`config.mk`:
```
export PLATFORM = asap7
export DESIGN_NAME = uart_tx_arbiter_flat
export DESIGN_NICKNAME = d
export VERILOG_FILES = /design/src/rtl/uart_pkg.sv /design/src/rtl/uart_tx_arbiter_if.sv /design/src/rtl/uart_tx_arbiter_rr_pick.sv /design/src/rtl/uart_tx_arbiter.sv /design/src/flat_wrapper.sv
export SDC_FILE = /design/constraint.sdc
export NUM_CORES = 1
export LEC_CHECK = 0
export ABC_AREA = 1
export CORE_ASPECT_RATIO = 0.75
export CORE_MARGIN = 1
export CORE_UTILIZATION = 65
export CORNER = WC
export CTS_CLUSTER_DIAMETER = 50
export DETAILED_ROUTE_END_ITERATION = 10
export DONT_BUFFER_PORTS = 1
export GPL_TIMING_DRIVEN = 0
export PLACE_DENSITY = 0.82
export REMOVE_ABC_BUFFERS = 1
export SYNTH_ARGS = -nofsm -noshare
export SYNTH_HDL_FRONTEND = slang
export SYNTH_SLANG_ARGS = --single-unit
```
`constraint.sdc`:
```
# times in ps, capacitances in fF
create_clock -name clk -period 760 [get_ports clk]
set_input_delay 76 -clock clk [delete_from_list [all_inputs] [get_ports clk]]
set_output_delay 76 -clock clk [all_outputs]
set_load 2 [all_outputs]
```
`src/rtl/uart_pkg.sv`:
```
// Shared UART definitions: data width, arbiter state encoding and round-robin index helper.
package uart_pkg;

  localparam int unsigned DBIT = 8;

  typedef enum logic [1:0] {
    ARB_IDLE,
    ARB_START,
    ARB_BUSY
  } arb_state_t;

  // Candidate index k steps after 'last', wrapping modulo n.
  function automatic int unsigned rr_next(input int unsigned last, input int unsigned k,
                                          input int unsigned n);
    return (last + k) % n;
  endfunction

endpackage

```
`src/rtl/uart_tx_arbiter_if.sv`:
```
// Bundle of requester and uart_tx-side signals around the shared transmitter.
// Optional req_lock vector present only when UART_TX_ARB_LOCK_EN is defined.
interface uart_tx_arbiter_if #(
  parameter int unsigned N_REQ = 4
) ();
  import uart_pkg::*;

  localparam int unsigned IDX_W = $clog2(N_REQ);

  logic [N_REQ-1:0]      req_valid;
  logic [N_REQ*DBIT-1:0] req_data;
  logic [N_REQ-1:0]      req_ready;
`ifdef UART_TX_ARB_LOCK_EN
  logic [N_REQ-1:0]      req_lock;
`endif
  logic                  s_tick;
  logic                  tx_done_tick;
  logic                  tx_start;
  logic [DBIT-1:0]       tx_din;
  logic [IDX_W-1:0]      grant_id;
  logic                  busy;

`ifdef UART_TX_ARB_LOCK_EN
  modport master (
    output req_valid, req_data, req_lock, s_tick, tx_done_tick,
    input  req_ready, tx_start, tx_din, grant_id, busy
  );

  modport slave (
    input  req_valid, req_data, req_lock, s_tick, tx_done_tick,
    output req_ready, tx_start, tx_din, grant_id, busy
  );
`else
  modport master (
    output req_valid, req_data, s_tick, tx_done_tick,
    input  req_ready, tx_start, tx_din, grant_id, busy
  );

  modport slave (
    input  req_valid, req_data, s_tick, tx_done_tick,
    output req_ready, tx_start, tx_din, grant_id, busy
  );
`endif

endinterface

```
`src/rtl/uart_tx_arbiter_rr_pick.sv`:
```
// Combinational round-robin picker: first set request after i_last, wrapping around.
module rr_pick
  import uart_pkg::*;
#(
  parameter  int unsigned N_REQ = 4,
  localparam int unsigned IDX_W = $clog2(N_REQ)
) (
  input  logic [N_REQ-1:0] i_req,
  input  logic [IDX_W-1:0] i_last,
  output logic [N_REQ-1:0] o_onehot,
  output logic [IDX_W-1:0] o_idx,
  output logic             o_any
);

  logic [IDX_W-1:0] w_cand;

  // Walk from the farthest candidate back to the nearest so the nearest one wins.
  always_comb begin
    o_onehot = '0;
    o_idx    = '0;
    o_any    = 1'b0;
    w_cand   = '0;
    for (int k = int'(N_REQ); k >= 1; k--) begin
      w_cand = IDX_W'(rr_next(32'(i_last), unsigned'(k), N_REQ));
      if (i_req[w_cand]) begin
        o_onehot         = '0;
        o_onehot[w_cand] = 1'b1;
        o_idx            = w_cand;
        o_any            = 1'b1;
      end
    end
  end

endmodule

```
`src/rtl/uart_tx_arbiter.sv`:
```
// Round-robin arbiter sharing one uart_tx between N_REQ byte producers.
// Define UART_TX_ARB_LOCK_EN to let the current owner lock the transmitter across frames.
module uart_tx_arbiter
  import uart_pkg::*;
#(
  parameter  int unsigned N_REQ = 4,
  localparam int unsigned IDX_W = $clog2(N_REQ)
) (
  input logic              clk,
  input logic              reset_n,
  uart_tx_arbiter_if.slave bus
);

  if (N_REQ < 2 || N_REQ > 16) begin : g_bad_n_req
    $error("uart_tx_arbiter: N_REQ must be in 2..16");
  end

  arb_state_t       r_state;
  logic [IDX_W-1:0] r_grant_id;
  logic [DBIT-1:0]  r_data;
  logic             r_tx_start;
  logic             r_busy;

  logic [N_REQ-1:0] w_req;
  logic [N_REQ-1:0] w_onehot;
  logic [IDX_W-1:0] w_idx;
  logic             w_any;

`ifdef UART_TX_ARB_LOCK_EN
  logic             r_lock_hold;
  logic             w_locked;
  logic [N_REQ-1:0] w_owner_oh;

  assign w_locked = r_lock_hold & bus.req_lock[r_grant_id];

  // While locked only the previous owner may compete.
  always_comb begin
    w_owner_oh             = '0;
    w_owner_oh[r_grant_id] = 1'b1;
    w_req                  = w_locked ? (bus.req_valid & w_owner_oh) : bus.req_valid;
  end
`else
  assign w_req = bus.req_valid;
`endif

  rr_pick #(
    .N_REQ (N_REQ)
  ) u_rr_pick (
    .i_req    (w_req),
    .i_last   (r_grant_id),
    .o_onehot (w_onehot),
    .o_idx    (w_idx),
    .o_any    (w_any)
  );

  // Zero-latency acceptance strobe; held low while in reset.
  assign bus.req_ready = (reset_n && (r_state == ARB_IDLE)) ? w_onehot : '0;

  always_ff @(posedge clk or negedge reset_n) begin
    if (!reset_n) begin
      r_state     <= ARB_IDLE;
      r_grant_id  <= IDX_W'(N_REQ - 1);
      r_data      <= '0;
      r_tx_start  <= 1'b0;
      r_busy      <= 1'b0;
`ifdef UART_TX_ARB_LOCK_EN
      r_lock_hold <= 1'b0;
`endif
    end else begin
      unique case (r_state)
        ARB_IDLE: begin
          if (w_any) begin
            r_data     <= bus.req_data[32'(w_idx)*DBIT +: DBIT];
            r_grant_id <= w_idx;
            r_tx_start <= 1'b1;
            r_busy     <= 1'b1;
            r_state    <= ARB_START;
          end
`ifdef UART_TX_ARB_LOCK_EN
          if (w_any || !bus.req_lock[r_grant_id]) begin
            r_lock_hold <= 1'b0;
          end
`endif
        end
        ARB_START: begin
          if (bus.s_tick) begin
            r_tx_start <= 1'b0;
            r_state    <= ARB_BUSY;
          end
        end
        ARB_BUSY: begin
          if (bus.tx_done_tick) begin
            r_busy  <= 1'b0;
            r_state <= ARB_IDLE;
`ifdef UART_TX_ARB_LOCK_EN
            r_lock_hold <= bus.req_lock[r_grant_id];
`endif
          end
        end
        default: begin
          r_tx_start <= 1'b0;
          r_busy     <= 1'b0;
          r_state    <= ARB_IDLE;
        end
      endcase
    end
  end

  assign bus.tx_start = r_tx_start;
  assign bus.tx_din   = r_data;
  assign bus.grant_id = r_grant_id;
  assign bus.busy     = r_busy;

endmodule

```
`src/flat_wrapper.sv`:
```
// flat-port wrapper written by rule: the top's interface ports become plain ports
module uart_tx_arbiter_flat import uart_pkg::*;
#(
  parameter  int unsigned N_REQ = 4,
  localparam int unsigned IDX_W = $clog2(N_REQ)
)
  (clk, reset_n, bus_req_valid, bus_req_data, bus_s_tick, bus_tx_done_tick, bus_req_ready, bus_tx_start, bus_tx_din, bus_grant_id, bus_busy);
  uart_tx_arbiter_if #(.N_REQ(N_REQ)) bus_i ();
  input logic clk;
  input logic reset_n;
  input wire logic [$bits(bus_i.req_valid)-1:0] bus_req_valid;
  input wire logic [$bits(bus_i.req_data)-1:0] bus_req_data;
  input wire logic [$bits(bus_i.s_tick)-1:0] bus_s_tick;
  input wire logic [$bits(bus_i.tx_done_tick)-1:0] bus_tx_done_tick;
  output wire logic [$bits(bus_i.req_ready)-1:0] bus_req_ready;
  output wire logic [$bits(bus_i.tx_start)-1:0] bus_tx_start;
  output wire logic [$bits(bus_i.tx_din)-1:0] bus_tx_din;
  output wire logic [$bits(bus_i.grant_id)-1:0] bus_grant_id;
  output wire logic [$bits(bus_i.busy)-1:0] bus_busy;
  assign bus_i.req_valid = bus_req_valid;
  assign bus_i.req_data = bus_req_data;
  assign bus_i.s_tick = bus_s_tick;
  assign bus_i.tx_done_tick = bus_tx_done_tick;
  assign bus_req_ready = bus_i.req_ready;
  assign bus_tx_start = bus_i.tx_start;
  assign bus_tx_din = bus_i.tx_din;
  assign bus_grant_id = bus_i.grant_id;
  assign bus_busy = bus_i.busy;
  uart_tx_arbiter #(.N_REQ(N_REQ)) u_core (.clk(clk), .reset_n(reset_n), .bus(bus_i));
endmodule
```
# == Word level (Yosys, flattened, before mapping) ==
# Index checks and enable logic that the tools add are counted.
# W data, S select, Z words.
# totals
output_inout_bits,16
register_bits,14
inputBits,40
# classes
shifts,1
n_mux,38
addsub,4
n_lt_le_gt_ge,8
n_reduce_logical,10
eq_ne,5
bitwise_logic,2
# op_table
cell,n
$shiftx A32 B6 Y8,1
$mux W4,5
$mux W1,15
$mux W2,7
$lt A2 B3 Y1 const B,4
$reduce_and A3 Y1,3
$bmux W1 S2,4
$demux W1 S2,4
$ge A2 B1 Y1 const B,4
$ne A2 B2 Y1 const B,3
$pmux W1 S3,2
$pmux W2 S3,1
$logic_and A1 B1 Y1,5
$add A2 B1 Y2 const B,2
$add A2 B2 Y2 const B,2
$eq A2 B1 Y1 const B,1
$eq A2 B2 Y1 const B,1
$logic_not A2 Y1,1
$not A1 Y1,2
$reduce_and A2 Y1,1

# == Depth between registers and ports, before layout ==
# Gate-level depths: netlist of run 1.
# logic_depth
ltp_word,10
depth_mapped,14

# == By module ==
# From an unflattened synthesis of run 1, not the netlist that was laid out.
# hier_totals
cells_unflattened,181
area_unflattened_um2,22.745
# modules_own_cells
mod,area_each_um2,instances,cells_each,seq_area_each_um2
uart_tx_arbiter,15.265,1,116,5.307
rr_pick,7.480,1,65,0.000

# == Least setup slack after synthesis of run 1 ==
# No wires, ideal clock.
# synth_timing
kind,flip-flop to flip-flop
from,"register u_core.r_grant_id[0], in the netlist u_core.bus.grant_id[0]"
to,"register u_core.r_data[0], in the netlist u_core.bus.tx_din[0]"
setup_ps,35.5
path_stages_with_launch,11
arrival_ps,473.7
required_time_ps,724.5
path_slack_ps,250.8
cell_sequence,DFFASRHQNx1 -> BUFx12f -> XOR2x2 -> INVx2 -> NAND2x2 -> NAND2x2 -> AOI21x1 -> NOR2x2 -> NAND2x1 -> NAND3x1 -> NAND2x2
# synth_via
elab_chain_len,8
# synth_rtl
element,line_no,text
"start, declared",uart_tx_arbiter.sv:19,logic [IDX_W-1:0] r_grant_id;
"start signal, assigned",uart_tx_arbiter.sv:62,r_grant_id <= IDX_W'(N_REQ - 1);
"start signal, assigned",uart_tx_arbiter.sv:74,r_grant_id <= w_idx;
$add A2 B1 Y2,uart_pkg.sv:15,return (last + k) % n;
$bmux W1 S2,uart_tx_arbiter_rr_pick.sv:25,if (i_req[w_cand]) begin
$mux W1 (not written as such),uart_tx_arbiter_rr_pick.sv:25,
$mux W2 or $mux W1 (tied branches) (4 in a row),uart_tx_arbiter_rr_pick.sv:25,
$shiftx A32 B6 Y8 or $reduce_and A2 Y1 (tied branches),-,
"end signal, assigned",uart_tx_arbiter.sv:73,r_data <= bus.req_data[32'(w_idx)*DBIT +: DBIT];
"end, declared",uart_tx_arbiter.sv:20,logic [DBIT-1:0] r_data;
# Parallel ways exist; a longest one is shown, timed or not. The select of a mux whose other input is x is not followed.
# A chain may end at the register's enable or synchronous reset.

# == Final worst setup path of run 1 ==
# layout_timing
from,"register u_core.r_grant_id[0], in the netlist u_core.bus.grant_id[0]"
to,"register u_core.r_data[2], in the netlist u_core.bus.tx_din[2]"
# Same word-level chain as after synthesis.

==> impl_metrics.toml, run 1 <==
[yosys]
yosysWarningCount = 1
yosysMostFrequentCell = "INVx1"
async_reset_ff_share_pct = 100
yosysSeqAreaShare_pct = 20.5
synth_top_area_share_pct = 20.5
synth_top_cell_by_area = "DFFASRHQNx1"
ys.flop_type = "DFFASRHQNx1"
synth_common_cells = "INVx1 (40), AOI21x1 (24), NAND2x1 (24)"
avgSynthCellArea_um2 = 0.115
ys_types = 28
syn-cell-area_um2 = 25.9
yosys-top-cells-area = "DFFASRHQNx1 (20%), AOI21x1 (11%), NAND2x1 (8.1%), AO21x1 (7.8%), NAND3x1 (7.4%)"
synthCells = 225
ys_ff_latch = 14

[detailed_routing]
viasPerCell = 6.60
dr.pass1.iters = 2
antenna_left = 0
vias = 1808
drc = 0
wl_per_cell_um = 1.77
wl_um = 485
drt_iter0_drc = 11

[grt]
grt_pass1_vias = 1748
grt_max_degree = 18
grt_pass1_wl_um = 786
track_usage_pct = 8.70
grt_overflow_total = 0

[sta]
finClkSkew_ps = 5.23
max_freq_mhz = 1510
setup_slack_ps = 98.7
finalCritPeriodShare_pct = 87.0
hold_viol = 0
report.final.slew_viol_count = 0
rsz0062_at_grt = "no"
finalSetupViolations = 0
slew_headroom_pct = 29.0
min_period_ps = 661
tightest_slew_ps = 227
setup_tns_ps = 0

[clock_network]
cts.htree.levels = 1
numCtsBuffers = 3
clockBufferDepth = 2
cts_tree = "done"
post-cts-setup-buffers = 0
clk_pin_slew_worst_paths_ps = 40
ctsRootBufferMaster = "BUFx2"
clkSinkCount = 14
clk_latency_ps = 63

[die]
start_util_pct = 69.8
die_h_um = 7.47
fp-row-count = 19
core_area_um2 = 37.1
io_pins = 56
die_width_um = 9.29
die_area_um2 = 69.3

[critical_path]
end_kind = "register"
cp_data_arrival_time_ps = 697
critPathLaunchType = "register"
crit_path_max_fanout = 13
cp_num_buf_inv = 3
setup.worst_path.class = "reg2reg"
slowest_delay_ps = 144
critPathTopFamily = "simple AND/OR/NAND/NOR gates"
worstPathCellList = "BUFx6f, INVx5, NAND2x1, AOI21x1, NOR2x2, INVx1, NOR2x1, OAI21x1, NAND2x1, OAI21x1, AOI21x1, NAND2x2"
required_ps = 796
crit_slowest_cell = "DFFASRHQNx1"

[final_layout]
syn2layout_area_growth_pct = 3.89
drive_above_1_share_pct = 14.8
fin_nets = 277
diodes = 0
design_area_um2 = 26.9

[placement]
pre_cts_slack_ps = 102
hpwlAfterDp_um = 403
place_area_um2 = 26.4
portBuffers = 0
gp_congestion = 0.505

[hold_path]
hold_class = "in2reg"

[job]
cap_violations = 0

[outcome]
outcome = "finished, final reports clean"
[worst reg2reg max path, stage by stage, from the launching register on]
cell,delay (ps)
DFFASRHQNx1,144
BUFx6f,57
INVx5,31
NAND2x1,28
AOI21x1,39
NOR2x2,49
INVx1,40
NOR2x1,24
OAI21x1,77
NAND2x1,69
OAI21x1,33
AOI21x1,25
NAND2x2,18
[timing repair]
item                                   4_1_cts  5_1_grt
hold buffers                                 1        0
endpoints found under the hold margin       14        0
gates resized for setup                      0        0
setup endpoints to repair                    0        0
[placed cells by master (no fill, tap or decap), drive strengths merged]
master / Yosys / routed
AND5: 1 / 1
AOI21: 24 / 24
AO21: 23 / 23
OR4: 1 / 1
OR3: 7 / 7
BUF: 9 / 7
AND2: 6 / 6
OAI21: 15 / 15
NAND3: 12 / 12
OA21: 1 / 1
OA211: 1 / 1
AO32: 1 / 1
XOR2: 1 / 1
TIEHI: 1 / 14
NOR3: 1 / 1
NOR2: 25 / 25
NAND2: 37 / 37
AND3: 2 / 2
INV: 43 / 43
DFFASRHQN: 14 / 14
[path summary, 6_finish.rpt]
path                                        startpoint                endpoint  slack [ps]  depth (start not counted)
worst min register to register    u_core.bus.tx_din[0]    u_core.bus.tx_din[0]         113                          3
worst max-delay path            u_core.bus.grant_id[0]    u_core.bus.tx_din[2]          99                         12
worst max register to register  u_core.bus.grant_id[0]    u_core.bus.tx_din[2]          99                         12
min in group asynchronous                      reset_n    u_core.bus.tx_din[4]          15                          1
max in group asynchronous                      reset_n  u_core.bus.grant_id[0]         685                          1
worst min-delay path                        bus_s_tick       u_core.r_state[1]          12                          1
[logic make-up (layout without fill, tap and decap cells)]
family,Yosys count,in the layout,share of synthesized area [%]
other,1,14,0.169
buffers and inverters,52,50,13.3
DFF,14,14,20.5
xor gates and xnor gates,1,1,0.619
and+or+nand+nor,92,92,38.7
AOI/OAI and AO/OA,65,65,26.6
[area by class of cell]
| class | count | area (um^2) |
|---|---|---|
| clock buffer | 4 | 0.394 |
| sequential | 14 | 5.31 |
| tap | 38 | 1.11 |
| inverter | 43 | 2.03 |
| multi-input combinational | 158 | 17.1 |
| tie | 14 | 0.612 |
| fill | 222 | 10.2 |
| timing repair buffer | 3 | 0.365 |
[through the flow]
| stage | hold WS [ps] | util [%] | instances |
|---|---|---|---|
| 3_3_place_gp | 35.6 | 70.4 | 267 |
| 4_1_cts | 11.1 | 72.5 | 274 |
| 5_1_grt | 8.06 | 72.5 | 274 |
| 3_5_place_dp | 35.6 | 71.2 | 269 |
| 2_1_floorplan | 33.2 | - | 229 |
| 6_report | 12.2 | 72.5 | 274 |
[registers in the layout, indices dropped and copies added (netlist names)]
register	count
u_core.bus.busy	1
u_core.bus.grant_id	2
u_core.bus.tx_din	8
u_core.bus.tx_start	1
u_core.r_state	2
[per-layer routing]
metal  GRT usage [%]  routed length, um  up-vias  part of all wire [%]
M1                 -                  -      724                     -
M2              19.9                174      919                    36
M3              15.1                205      122                    42
M4              2.93                 55       43                    11
M5              5.05                 50        0                    10
M6                 0                  0        0                     0
M7                 0                  0        -                     0
Power of run 1 is not shown: default switching activity piles up to over one toggle a cycle in this logic, so the estimate is an artifact.
==> run 2: changes to the inputs <==
--- a/config.mk
+++ b/config.mk
@@ -16,4 +16,5 @@
 export GPL_TIMING_DRIVEN = 0
-export PLACE_DENSITY = 0.82
+export PLACE_DENSITY = 0.83
 export REMOVE_ABC_BUFFERS = 1
+export SLEW_MARGIN = 15
 export SYNTH_ARGS = -nofsm -noshare
==> constraint.sdc (replaced) <==
# times in ps, capacitances in fF
create_clock -name clk -period 760 [get_ports clk]
set_input_delay 38 -clock clk [delete_from_list [all_inputs] [get_ports clk]]
set_output_delay 38 -clock clk [all_outputs]
set_load 2 [all_outputs]
==> run 2 against run 1 <==
Compared with the run above: critical path depth increased by 1; cell count increased by 3.6%; worst hold slack lost 12 ps; first-iteration DRC count rose to 3.5 times the previous value; routed wire length up 5.2%; count of clock-buffer cells in the layout unchanged; cell area up 2.8%; highest routed layer unchanged; largest cell class unchanged; fmax fell by 4.0%; global-route usage grew 0.42 points; sequential share of layout area decreased by 0.53 points.
==> impl_metrics.toml, run 2 (synthesized netlist as in run 1, its figures left out) <==
[outcome]
outcome = "finished, final reports clean"

[clock_network]
cts_tree = "done"
ctsRootBufferMaster = "BUFx2"
cts.htree.levels = 1
clk_latency_ps = 64
numCtsBuffers = 3
clkSinkCount = 14
clockBufferDepth = 2
clk_pin_slew_worst_paths_ps = 41
cts_resized = 0

[critical_path]
worstPathCellList = "BUFx4f, BUFx4f, INVx5, NAND2x1, AOI21x1, NOR2x2, INVx1, NOR2x1, OAI21x1, NAND2x1, OAI21x1, AOI21x1, NAND2x2"
crit_path_max_fanout = 13
cp_data_arrival_time_ps = 725
ff2ff_path_depth = 13
r2r-end = "u_core.bus.tx_din[6]"
reg2reg_from = "u_core.bus.grant_id[0]"
slowest_delay_ps = 121
rrSetupSlack_ps = 71
end_kind = "register"
crit_slowest_cell = "DFFASRHQNx1"
required_ps = 797
setup.worst_path.class = "reg2reg"
critPathLaunchType = "register"

[detailed_routing]
dr.pass1.iters = 2
viasPerCell = 6.82
antenna_left = 0
wl_um = 510
vias = 1937
drt_iter0_drc = 38
wl_per_cell_um = 1.80
drc = 0

[final_layout]
syn2layout_area_growth_pct = 6.76
drive_above_1_share_pct = 18.3
layout_common_cells = "INVx1 (40), NAND2x1 (24), AOI21x1 (24)"
multi_input_area_um2 = 17.1
largest_reg_flops = 8
fin_cells = 284
diodes = 0
ff_latch_area_um2 = 5.31
fin_nets = 287
fillers = 195
final_common_cell = "INVx1"

[sta]
finalCritPeriodShare_pct = 90.6
tightest_slew_ps = 233
min_period_ps = 689
hold_viol = 0
setup_tns_ps = 0
slew_headroom_pct = 27.2
finClkSkew_ps = 5.17
max_freq_mhz = 1450
report.final.slew_viol_count = 0
rsz0062_at_grt = "no"
finalSetupViolations = 0

[hold_path]
worst_hold_path.endpoint = "u_core.bus.tx_din[3]"
min-delay-start = "bus_req_data[27]"
hold_class = "in2reg"
holdPathStages = 3

[grt]
grt_overflow_total = 0
grt_pass1_wl_um = 833
grt_max_degree = 18
track_usage_pct = 9.11
grt_pass1_vias = 1853

[placement]
dp.cells = 270
gp_congestion = 0.524
hpwlAfterDp_um = 412
portBuffers = 0

[die]
die_area_um2 = 69.3
die_h_um = 7.47
core_area_um2 = 37.1
start_util_pct = 69.8
fp-row-count = 19
io_pins = 56
die_width_um = 9.29

[job]
cap_violations = 0
run 2: routing by layer:
layer	vias to the layer above	routed length, um	GRT usage [%]
M7	-	0	0
M6	0	0	0
M5	0	38	3.59
M4	37	68	4.10
M3	160	227	17.3
M2	996	176	19.8
M1	744	-	-
run 2: repair_timing:
item	4_1_cts	5_1_grt
hold buffers	9	1
setup buffers	0	0
hold endpoints to repair	20	1
run 2: metrics by stage:
stage,worst slack [ps],hold WS (ps),util [%],area [um^2]
2_1_floorplan,92.9,-4.84,-,25.0
3_3_place_gp,8.92,-2.78,70.4,26.1
3_5_place_dp,87.6,-2.79,71.4,26.5
4_1_cts,82.7,0.778,74.3,27.6
5_1_grt,55.1,0.438,74.5,27.6
6_report,71.4,0.0671,74.5,27.6
run 2: worst max-delay path by stage:
stage          slack, ps                   start                   end  depth (start not counted)
2_1_floorplan         93  u_core.bus.grant_id[0]  u_core.bus.tx_din[3]                         11
6_report              71  u_core.bus.grant_id[0]  u_core.bus.tx_din[6]                         13
4_1_cts               83  u_core.bus.grant_id[0]  u_core.bus.tx_din[6]                         13
3_3_place_gp           9  u_core.bus.grant_id[0]  u_core.bus.tx_din[3]                         11
3_5_place_dp          88  u_core.bus.grant_id[0]  u_core.bus.tx_din[2]                         13
5_1_grt               55  u_core.bus.grant_id[0]  u_core.bus.tx_din[6]                         13
run 2: worst max-delay path: cells and delay by family, from the launching register on:
kind | cells | cell delay [ps]
buf+inv | 4 | 163
simple gates | 5 | 190
compound gates | 4 | 178
flops | 1 | 121
run 2: cell type report:
type | instances | share of cell area, %
Inverter | 43 | 7.33
Sequential cell | 14 | 19.2
Timing Repair Buffer | 13 | 4.01
Tap cell | 38 | 4.01
Multi-Input combinational cell | 158 | 61.8
Tie cell | 14 | 2.22
Clock buffer | 4 | 1.42
Power of run 2 is left out for the same reason.
==> run 3: changes to the inputs <==
Settings changed: REMOVE_ABC_BUFFERS 1 to unset.
Clock period 760 ps to 857 ps, I/O delays scaled along.
==> run 3 against run 2 <==
Compared with the run above: routed wire length decreased by 3.3%; utilization increased by 2.2 points; clock skew decreased by 0.61 ps; via count decreased by 3.0%; sequential share of layout area decreased by 0.56 points; die area unchanged; critical path depth decreased by 2; cell area increased by 3.0%; fmax increased by 23%; largest cell class unchanged.
==> impl_metrics.toml, run 3 (synthesized netlist as in run 1, its figures left out) <==
[outcome]
outcome = "finished, final reports clean"

[die]
die_area_um2 = 69.3
die_h_um = 7.47
die_width_um = 9.29
core_area_um2 = 37.1
start_util_pct = 69.8
io_pins = 56
fp-row-count = 19

[detailed_routing]
wl_m3_um = 197
routed.top_layer = "M5"
m4_length_um = 63
drt_iter0_drc = 25
wl_um = 493
vias = 1879
wl_per_cell_um = 1.72
dr.pass1.iters = 3
antenna_left = 0
viasPerCell = 6.55
drc = 0
m2Wirelength_um = 182

[placement]
hpwlAfterDp_um = 403
portBuffers = 0
gp_congestion = 0.540

[grt]
grt_pass1_vias = 1840
grt_pass1_wl_um = 811
grt_overflow_total = 0
track_usage_pct = 9.00
grt_max_degree = 15

[sta]
min_period_ps = 562
max_freq_mhz = 1780
finalSetupViolations = 0
finClkSkew_ps = 4.56
slew_headroom_pct = 52.9
finalCritPeriodShare_pct = 65.5
hold_viol = 0
rsz0062_at_grt = "no"
tightest_slew_ps = 151
setup_tns_ps = 0
report.final.slew_viol_count = 0

[hold_path]
min-delay-start = "bus_req_data[9]"
holdPathStages = 4
worst_hold_path.endpoint = "u_core.bus.tx_din[1]"
hold_class = "in2reg"

[critical_path]
rrSetupSlack_ps = 295
setup.worst_path.class = "reg2reg"
critPathLaunchType = "register"
worst_path_most_repeated_cell = "NAND2x2"
end_kind = "register"
crit_path_max_fanout = 10
slowest_delay_ps = 110
cp_data_arrival_time_ps = 601
worstPathCellList = "BUFx12f, INVx5, BUFx12f, NAND2x2, NAND3x1, NAND2x2, AOI21x1, NOR2x2, NAND2x1, NAND3x1, NAND2x2"
crit_slowest_cell = "DFFASRHQNx1"
required_ps = 897
reg2reg_from = "u_core.bus.grant_id[0]"
r2r-end = "u_core.bus.tx_din[7]"
ff2ff_path_depth = 11

[clock_network]
clk_latency_ps = 65
post-cts-setup-buffers = 0
numCtsBuffers = 3
cts_resized = 0
clockBufferDepth = 2
ctsHoldBuffers = 7
cts_tree = "done"
cts.htree.levels = 1
clk_pin_slew_worst_paths_ps = 43
ctsRootBufferMaster = "BUFx2"
clkSinkCount = 14

[final_layout]
fin_nets = 290
syn2layout_area_growth_pct = 9.97
final_common_cell = "INVx1"
layout_common_cells = "INVx1 (40), NAND2x1 (24), AOI21x1 (24)"
largest_reg_flops = 8
drive_above_1_share_pct = 19.3
finalCoreUtilization_pct = 76.7
diodes = 0

[job]
cap_violations = 0
-- run 3: cell types whose count changed in the layout (fill, tap and decap cells not counted), sizes merged --
cell / delta
BUF: +3
-- run 3: per-layer routing --
| layer | vias to the layer above | global-route usage, % |
|---|---|---|
| M7 | - | 0 |
| M6 | 0 | 0 |
| M5 | 0 | 5.29 |
| M4 | 40 | 2.93 |
| M3 | 140 | 14.9 |
| M2 | 949 | 21.5 |
| M1 | 750 | - |
-- run 3: worst max-delay path by stage --
stage / startpoint / endpoint / slack [ps]
6_report: u_core.bus.grant_id[0] / u_core.bus.tx_din[7] / 295
5_1_grt: u_core.bus.grant_id[0] / u_core.bus.tx_din[7] / 273
4_1_cts: u_core.bus.grant_id[0] / u_core.bus.tx_din[4] / 298
3_5_place_dp: u_core.bus.grant_id[0] / u_core.bus.tx_din[0] / 303
3_3_place_gp: u_core.bus.grant_id[0] / u_core.bus.tx_din[0] / 304
2_1_floorplan: u_core.bus.grant_id[0] / u_core.bus.tx_din[0] / 348
-- run 3: metrics by stage --
stage / setup WS, ps / instances / hold slack [ps] / instance area, um^2
2_1_floorplan: 348 / 238 / 0.00761 / 26.5
3_3_place_gp: 304 / 276 / 2.53 / 27.6
3_5_place_dp: 303 / 276 / 2.35 / 27.6
4_1_cts: 298 / 287 / 1.66 / 28.5
5_1_grt: 273 / 287 / 1.07 / 28.5
6_report: 295 / 287 / 0.689 / 28.5
-- run 3: area by class of cell --
type	count	area, um^2
sequential	14	5.31
tie	14	0.612
tap	38	1.11
buffer	9	1.43
inverter	43	2.03
multi-input combinational	158	17.1
timing repair buffer	7	0.510
fill	206	8.65
clock buffer	4	0.394
-- run 3: worst max-delay path, delay by kind of cell (launching register included) --
kind / cells / cell delay (ps)
buffers and inverters: 3 / 91
flip-flops: 1 / 110
AO/OA/AOI/OAI: 1 / 78
AND/OR/NAND/NOR: 7 / 247
Power of run 3 is left out for the same reason.
